## config.mk

```make
export PLATFORM = ihp-sg13g2
export DESIGN_NAME = sdfm_channel_array
export DESIGN_NICKNAME = d
export VERILOG_FILES = /design/src/rtl/sdfm_pkg.sv /design/src/rtl/sdfm_sinc_filt.sv /design/src/rtl/sdfm_channel_array.sv
export SDC_FILE = /design/constraint.sdc
export NUM_CORES = 2
export LEC_CHECK = 0
export BUFFER_PORTS_ARGS = -buffer_cell sg13g2_buf_4
export CORE_ASPECT_RATIO = 1.5
export CORE_MARGIN = 20
export CORE_UTILIZATION = 50
export CTS_BUF_LIST = sg13g2_buf_4
export CTS_CLUSTER_DIAMETER = 150
export CTS_CLUSTER_SIZE = 7
export DETAILED_ROUTE_END_ITERATION = 8
export PLACE_DENSITY = 0.65
export SYNTH_ARGS = -nofsm -noshare
export SYNTH_HDL_FRONTEND = slang
export SYNTH_HIERARCHICAL = 1
export SYNTH_SLANG_ARGS = --single-unit
```

## constraint.sdc

```tcl
create_clock -name SYSCLK -period 7.7 [get_ports SYSCLK]
set_clock_uncertainty 0.05 [all_clocks]
set_input_delay 1.54 -clock SYSCLK [delete_from_list [all_inputs] [get_ports SYSCLK]]
set_output_delay 1.54 -clock SYSCLK [all_outputs]
set_load 0.01 [all_outputs]
```

## src/rtl/sdfm_pkg.sv

```systemverilog
// Shared constants and helpers for the multi-channel sigma-delta filter array.
package sdfm_pkg;

    typedef enum logic [1:0] {
        SINC1   = 2'd0,
        SINC2   = 2'd1,
        SINC3   = 2'd2,
        SINC3_X = 2'd3
    } sinc_order_t;

    // Three integrator stages of 8-bit decimation growth plus the input bit.
    localparam int unsigned ACCW_MIN = 3 * 8 + 1;

    function automatic logic [1:0] order_taps(input sinc_order_t st);
        case (st)
            SINC1:   return 2'd1;
            SINC2:   return 2'd2;
            default: return 2'd3;
        endcase
    endfunction

    function automatic int unsigned chan_width(input int unsigned n);
        return (n > 1) ? $clog2(n) : 1;
    endfunction

endpackage

```

## src/rtl/sdfm_sinc_filt.sv

```systemverilog
// One sigma-delta channel: input sync, config latch, sinc1..3 filter, settle discard, pending slot.
module sdfm_sinc_filt
    import sdfm_pkg::*;
#(
    parameter int unsigned ACCW = ACCW_MIN,
    parameter int unsigned DW   = 32
) (
    input  logic          clk,
    input  logic          rst,
    input  logic          sdclk_i,
    input  logic          dsdin_i,
    input  logic          en_i,
    input  logic [7:0]    dec_i,
    input  logic [1:0]    st_i,
    input  logic [4:0]    sh_i,
    input  logic          ovf_clr_i,
    input  logic          grant_i,
    output logic          pend_valid_o,
    output logic [DW-1:0] pend_data_o,
    output logic          ovf_o
);

    logic [2:0]      sclk_q, sdin_q;
    logic            smp_q, en_q;
    logic [7:0]      dec_q, cnt_q;
    sinc_order_t     st_q;
    logic [4:0]      sh_q;
    logic [1:0]      settle_q;
    logic [ACCW-1:0] i1_q, i2_q, i3_q, d1_q, d2_q, d3_q;
    logic            pend_valid_q, ovf_q;
    logic [DW-1:0]   pend_data_q;

    logic [ACCW-1:0] x, i1_d, i2_d, i3_d, sel, c1, c2, c3, res;
    logic [1:0]      taps;
    logic            active, wrap, fire, keep;
    logic            pend_valid_d, ovf_d;
    logic [DW-1:0]   pend_data_d;

    // Integrate on every sample, differentiate on the decimation wrap.
    always_comb begin
        x      = ACCW'(sdin_q[2]);
        i1_d   = i1_q + x;
        i2_d   = i2_q + i1_d;
        i3_d   = i3_q + i2_d;
        active = en_i && en_q && smp_q;
        wrap   = (cnt_q == dec_q);
        fire   = active && wrap;
        taps   = order_taps(st_q);
        case (st_q)
            SINC1:   sel = i1_d;
            SINC2:   sel = i2_d;
            default: sel = i3_d;
        endcase
        c1 = sel - d1_q;
        c2 = c1 - d2_q;
        c3 = c2 - d3_q;
        case (st_q)
            SINC1:   res = c1;
            SINC2:   res = c2;
            default: res = c3;
        endcase
        keep = fire && (settle_q == taps);

        pend_valid_d = pend_valid_q;
        pend_data_d  = pend_data_q;
        if (!en_i) begin
            pend_valid_d = 1'b0;
        end else if (keep) begin
            pend_valid_d = 1'b1;
            pend_data_d  = DW'(res >> sh_q);
        end else if (grant_i) begin
            pend_valid_d = 1'b0;
        end

        ovf_d = ovf_q;
        if (keep && pend_valid_q && !grant_i) begin
            ovf_d = 1'b1;
        end else if (ovf_clr_i) begin
            ovf_d = 1'b0;
        end
    end

    always_ff @(posedge clk or posedge rst) begin
        if (rst) begin
            sclk_q       <= '0;
            sdin_q       <= '0;
            smp_q        <= 1'b0;
            en_q         <= 1'b0;
            dec_q        <= '0;
            st_q         <= SINC1;
            sh_q         <= '0;
            cnt_q        <= '0;
            settle_q     <= '0;
            i1_q         <= '0;
            i2_q         <= '0;
            i3_q         <= '0;
            d1_q         <= '0;
            d2_q         <= '0;
            d3_q         <= '0;
            pend_valid_q <= 1'b0;
            pend_data_q  <= '0;
            ovf_q        <= 1'b0;
        end else begin
            sclk_q       <= {sclk_q[1:0], sdclk_i};
            sdin_q       <= {sdin_q[1:0], dsdin_i};
            smp_q        <= sclk_q[1] & ~sclk_q[2];
            en_q         <= en_i;
            pend_valid_q <= pend_valid_d;
            pend_data_q  <= pend_data_d;
            ovf_q        <= ovf_d;
            if (en_i && !en_q) begin
                dec_q <= dec_i;
                st_q  <= sinc_order_t'(st_i);
                sh_q  <= sh_i;
            end
            if (!en_i) begin
                cnt_q    <= '0;
                settle_q <= '0;
                i1_q     <= '0;
                i2_q     <= '0;
                i3_q     <= '0;
                d1_q     <= '0;
                d2_q     <= '0;
                d3_q     <= '0;
            end else if (active) begin
                i1_q  <= i1_d;
                i2_q  <= i2_d;
                i3_q  <= i3_d;
                cnt_q <= wrap ? 8'd0 : cnt_q + 8'd1;
                if (wrap) begin
                    d1_q <= sel;
                    d2_q <= c1;
                    d3_q <= c2;
                    if (settle_q != taps) begin
                        settle_q <= settle_q + 2'd1;
                    end
                end
            end
        end
    end

    assign pend_valid_o = pend_valid_q;
    assign pend_data_o  = pend_data_q;
    assign ovf_o        = ovf_q;

endmodule

```

## src/rtl/sdfm_channel_array.sv

```systemverilog
// NCH sinc filter channels merged by a round-robin arbiter into one registered result FIFO.
module sdfm_channel_array
    import sdfm_pkg::*;
#(
    parameter  int unsigned NCH   = 4,
    parameter  int unsigned ACCW  = ACCW_MIN,
    parameter  int unsigned DW    = 32,
    parameter  int unsigned DEPTH = 8,
    localparam int unsigned CW    = chan_width(NCH),
    localparam int unsigned AW    = $clog2(DEPTH)
) (
    input  logic             SYSCLK,
    input  logic             SYSRST,
    input  logic [NCH-1:0]   DSDIN,
    input  logic [NCH-1:0]   SDCLK,
    input  logic [NCH-1:0]   reg_filten,
    input  logic [8*NCH-1:0] reg_filtdec,
    input  logic [2*NCH-1:0] reg_filtst,
    input  logic [5*NCH-1:0] reg_filtsh,
    input  logic [NCH-1:0]   ovf_clr,
    output logic             out_valid,
    input  logic             out_ready,
    output logic [DW-1:0]    out_data,
    output logic [CW-1:0]    out_chan,
    output logic [NCH-1:0]   ovf,
    output logic [AW:0]      fifo_level
);

    typedef struct packed {
        logic [CW-1:0] chan;
        logic [DW-1:0] data;
    } fifo_entry_t;

    logic [NCH-1:0] pend_valid, grant;
    logic [DW-1:0]  pend_data [NCH];

    for (genvar i = 0; i < NCH; i++) begin : g_ch
        sdfm_sinc_filt #(.ACCW(ACCW), .DW(DW)) u_filt (
            .clk          (SYSCLK),
            .rst          (SYSRST),
            .sdclk_i      (SDCLK[i]),
            .dsdin_i      (DSDIN[i]),
            .en_i         (reg_filten[i]),
            .dec_i        (reg_filtdec[8*i +: 8]),
            .st_i         (reg_filtst[2*i +: 2]),
            .sh_i         (reg_filtsh[5*i +: 5]),
            .ovf_clr_i    (ovf_clr[i]),
            .grant_i      (grant[i]),
            .pend_valid_o (pend_valid[i]),
            .pend_data_o  (pend_data[i]),
            .ovf_o        (ovf[i])
        );
    end

    logic [CW-1:0]  rr_q, gnt_idx;
    logic [AW-1:0]  wptr_q, rptr_q, rptr_d;
    logic [AW:0]    count_q, count_d;
    fifo_entry_t    mem_q [DEPTH];
    fifo_entry_t    new_entry, head_d;
    logic           out_valid_q;
    logic [DW-1:0]  out_data_q;
    logic [CW-1:0]  out_chan_q;
    logic           gnt_vld, push, pop, full;
    int unsigned    scan_idx;

    // Round-robin scan starting at rr_q; the head register is refreshed with the post-update entry.
    always_comb begin
        gnt_vld  = 1'b0;
        gnt_idx  = '0;
        grant    = '0;
        scan_idx = 0;
        for (int unsigned k = 0; k < NCH; k++) begin
            scan_idx = (32'(rr_q) + k) % NCH;
            if (!gnt_vld && pend_valid[CW'(scan_idx)]) begin
                gnt_vld = 1'b1;
                gnt_idx = CW'(scan_idx);
            end
        end
        pop  = out_valid_q && out_ready;
        full = (count_q == (AW+1)'(DEPTH));
        push = gnt_vld && (!full || pop);
        if (push) begin
            grant[gnt_idx] = 1'b1;
        end
        new_entry = '{chan: gnt_idx, data: pend_data[gnt_idx]};
        rptr_d    = pop ? rptr_q + AW'(1) : rptr_q;
        case ({push, pop})
            2'b10:   count_d = count_q + (AW+1)'(1);
            2'b01:   count_d = count_q - (AW+1)'(1);
            default: count_d = count_q;
        endcase
        head_d = (push && (wptr_q == rptr_d)) ? new_entry : mem_q[rptr_d];
    end

    always_ff @(posedge SYSCLK or posedge SYSRST) begin
        if (SYSRST) begin
            rr_q        <= '0;
            wptr_q      <= '0;
            rptr_q      <= '0;
            count_q     <= '0;
            out_valid_q <= 1'b0;
            out_data_q  <= '0;
            out_chan_q  <= '0;
            for (int i = 0; i < DEPTH; i++) begin
                mem_q[i] <= '0;
            end
        end else begin
            if (push) begin
                mem_q[wptr_q] <= new_entry;
                wptr_q        <= wptr_q + AW'(1);
                rr_q          <= (gnt_idx == CW'(NCH - 1)) ? '0 : gnt_idx + CW'(1);
            end
            rptr_q      <= rptr_d;
            count_q     <= count_d;
            out_valid_q <= (count_d != '0);
            out_data_q  <= head_d.data;
            out_chan_q  <= head_d.chan;
        end
    end

    assign out_valid  = out_valid_q;
    assign out_data   = out_data_q;
    assign out_chan   = out_chan_q;
    assign fifo_level = count_q;

endmodule
```

==> metrics <==
Fin. Hold Viols=0; IO buf count=121; placer congestion estimate=0.487; crit path kind=reg -> reg; critical path's slowest cell=a221oi_1; post-route ant nets=0; # IOs=122; Flop pwr share=58.6%; multiplexer area fraction after synthesis=6.73%; Setup crit start kind=flip-flop; Synth area leaders=dfrbpq_1 28%, xnor2_1 6.3%, o21ai_1 5.9%; switching share of total power=25.9%; Syn Inst Count=15200; f_max=0.138 GHz; initial core utilization=50.2%; share of layout cells above drive strength 1=4.63%; final instance area=197000 sq um; DRC viols=0; cell area power density=73.2 nW/um^2; post-detail-place hpwl=329 mm; Tmin final=7220 ps; max-fanout violation count=0; initial antenna violation count=5; die footprint=453000 sq um; drt pass-1 iters=5; Worst setup EP type=flip-flop; synthesized area=200000 sq um; Fin Hold WS=133 ps; Leak=13200 nW; RSZ-0062 raised after global routing=yes; share of the synthesized area in the top cell type=28.4%; status=finished, final reports clean; Die Y=814 um; critical path launch point=g_ch[3].u_filt/i1_q[0]; cts bufs inserted=207; Die Wd=556 um; clock share of power=18.5%; Slew Limit Fails=0; Wirelength per Cell=28.0 um; worst skew pair latency=670 ps; FF+latch count, synth=1159; Worst Tran Pin Value=812 ps; htree depth=5; synthesis-to-layout area growth=-1.55%; Req. time, crit path=8140 ps; final net count=15000; setup ws final=479 ps; vias in the first global route=96700; Core Region=398000 sq um; final core utilization=49.4%; commonest non-fill, non-tap cell in the layout=buf_1; clock sink count=1159; initial DRC count=7180; Routed WL=420 mm; most frequent cells in the layout=1451 x buf_1, 1401 x nor2_1, 1294 x o21ai_1, 1274 x nand2_1, 1159 x dfrbpq_1; max_cap viols=0; Synth cell types=45; CTS max path bufs=4; maximum vdd drop=2.58 mV; YS warnings=7; total track usage=11.4%; Seq/Total Area, Yosys=28.4%; Mean Syn Cell Area=13.1 sq um; final setup violation count=0; Worst Hold Class=reg -> reg; sw power=0.00374 W; crit-path max FO=8; vias per cell=6.98; Top cell by count, worst path=a221oi_1; post-synthesis xor/xnor area fraction=8.20%; CTS clk-pin slew, worst paths=50 ps; min-delay src=g_ch[1].u_filt/sdin_q[0]; crit share post-route=93.8%; # Taps=0; Worst slew margin=67.6%; worst r2r src=g_ch[3].u_filt/i1_q[0]; largest family of logic cells by synthesized area=simple AND/OR/NAND/NOR gates; largest stage delay on the critical path=340 ps; Simple-Gate Fraction of Synth Area=28.2%; CTS tree=done; Comb pwr share=22.9%; first-pass GRT wire length=649 mm; Synth area leader=dfrbpq_1; Compound-Gate Fraction of Synth Area=17.0%; total design power=0.0144 W; num rows=204; GRT overflow=0; largest net degree at the start of global routing=10; Pint=0.0107 W; Root Buffer=buf_4; Post-DP Area=192000 sq um; CP Data Arrival Time=7660 ps; pre-CTS setup slack=63.6 ps; ANT cells=0; Vias=105000
-- area by class of cell --
cell class | instances | area (sq um)
fillers | 24200 | 201000
multi-input cells | 11400 | 120000
flip-flops and latches | 1159 | 56800
repair buffers | 1652 | 13100
clock buffers | 225 | 3270
inverters | 537 | 2940
tie cells | 28 | 203
clock inverters | 2 | 12.7
-- repair_timing --
action | 4_1_cts | 5_1_grt
hold buffers | 0 | 0
setup endpoints to repair | 0 | 100
gates resized for setup | 0 | 17
setup buffers | 0 | 210
-- power groups by stage --
stage | Clock (W) | Combinational [W] | Sequential, W
final | 0.00266 | 0.00330 | 0.00845
after detailed placement | 0 | 0.00325 | 0.00857
after global placement | 0 | 0.00325 | 0.00857
after CTS | 0.00268 | 0.00327 | 0.00845
after floorplan | 0 | 0.00238 | 0.00863
after global routing | 0.00292 | 0.00363 | 0.00845
-- per-stage QoR --
step	TNS, ps	cells
global route	-296	15000
finish	0	15000
detailed placement	0	14500
CTS	0	14800
global placement	0	14500
floorplan	0	15200
-- synthesized netlist by cell type --
master and n:
inv_2 10, nor2b_1 165, and3_1 146, nand2b_1 309, a21o_2 5, nand3_1 910
a21oi_2 59, inv_1 527, or2_1 154, a21oi_1 987, nor4_1 229, a22oi_1 372
or4_1 96, nor2_1 1401, nor4_2 50, mux4_1 68, a221oi_1 306, and3_2 12
buf_8 75, and4_2 1, and2_2 1, and2_1 334, nand2b_2 2, xnor2_1 862
xor2_1 267, tielo 4, or3_2 3, buf_1 1267, dfrbpq_1 1159, or3_1 120
a21o_1 310, mux2_1 598, nor2b_2 3, nor3_1 435, nand4_1 286, nand3b_1 94
buf_2 585, and4_1 117, buf_16 14, buf_4 198, nand2_1 1275, nor3_2 46
nand2_2 30, o21ai_1 1294, nor2_2 31
-- worst paths after layout --
check	end	slack, ps	cells past startpoint
hold reg to reg	g_ch[1].u_filt/sdin_q[1]	130	0
setup / recovery	g_ch[3].u_filt/pend_data_o[0]	480	40
hold / removal	g_ch[1].u_filt/sdin_q[1]	130	0
max in group asynchronous	g_ch[2].u_filt/i1_q[5]	4590	9
min in group asynchronous	wptr_q[0]	1170	2
setup reg to reg	g_ch[3].u_filt/pend_data_o[0]	480	40
-- state kept, by name (all words and copies together), names as in the netlist, 32 cells and up --
register and flops:
mem_q 272, g_ch.u_filt/pend_data_o 100, g_ch.u_filt/d1_q 100, g_ch.u_filt/dec_q 32, g_ch.u_filt/d3_q 100, g_ch.u_filt/d2_q 100
out_data 32, g_ch.u_filt/i1_q 100, g_ch.u_filt/i3_q 100, g_ch.u_filt/cnt_q 32, g_ch.u_filt/i2_q 100
-- critical path: cells and delay by family (launching register included) --
family | cells | cell delay, ps
compound gates | 10 | 1900
xor+xnor | 2 | 300
buf+inv | 6 | 1010
flops | 1 | 200
mux | 1 | 150
simple gates | 21 | 3450
-- logic make-up (layout without fill, tap and decap cells) --
logic type	count (synthesis)	in the layout
simple gates	6250	6250
compound gates	3333	3333
buf+inv	2676	2416
flops	1159	1159
xor+xnor	1129	1129
mux	666	666
other cells	4	28
-- layer usage --
| layer | part of all wire [%] | GRT usage [%] | wire length [um] |
|---|---|---|---|
| Metal2 | 55 | 30.9 | 233000 |
| Metal3 | 38 | 15.6 | 161000 |
| Metal4 | 6.1 | 0.370 | 25500 |
| Metal5 | 0.030 | 0 | 125 |
Power figures use the tool's default switching activity.
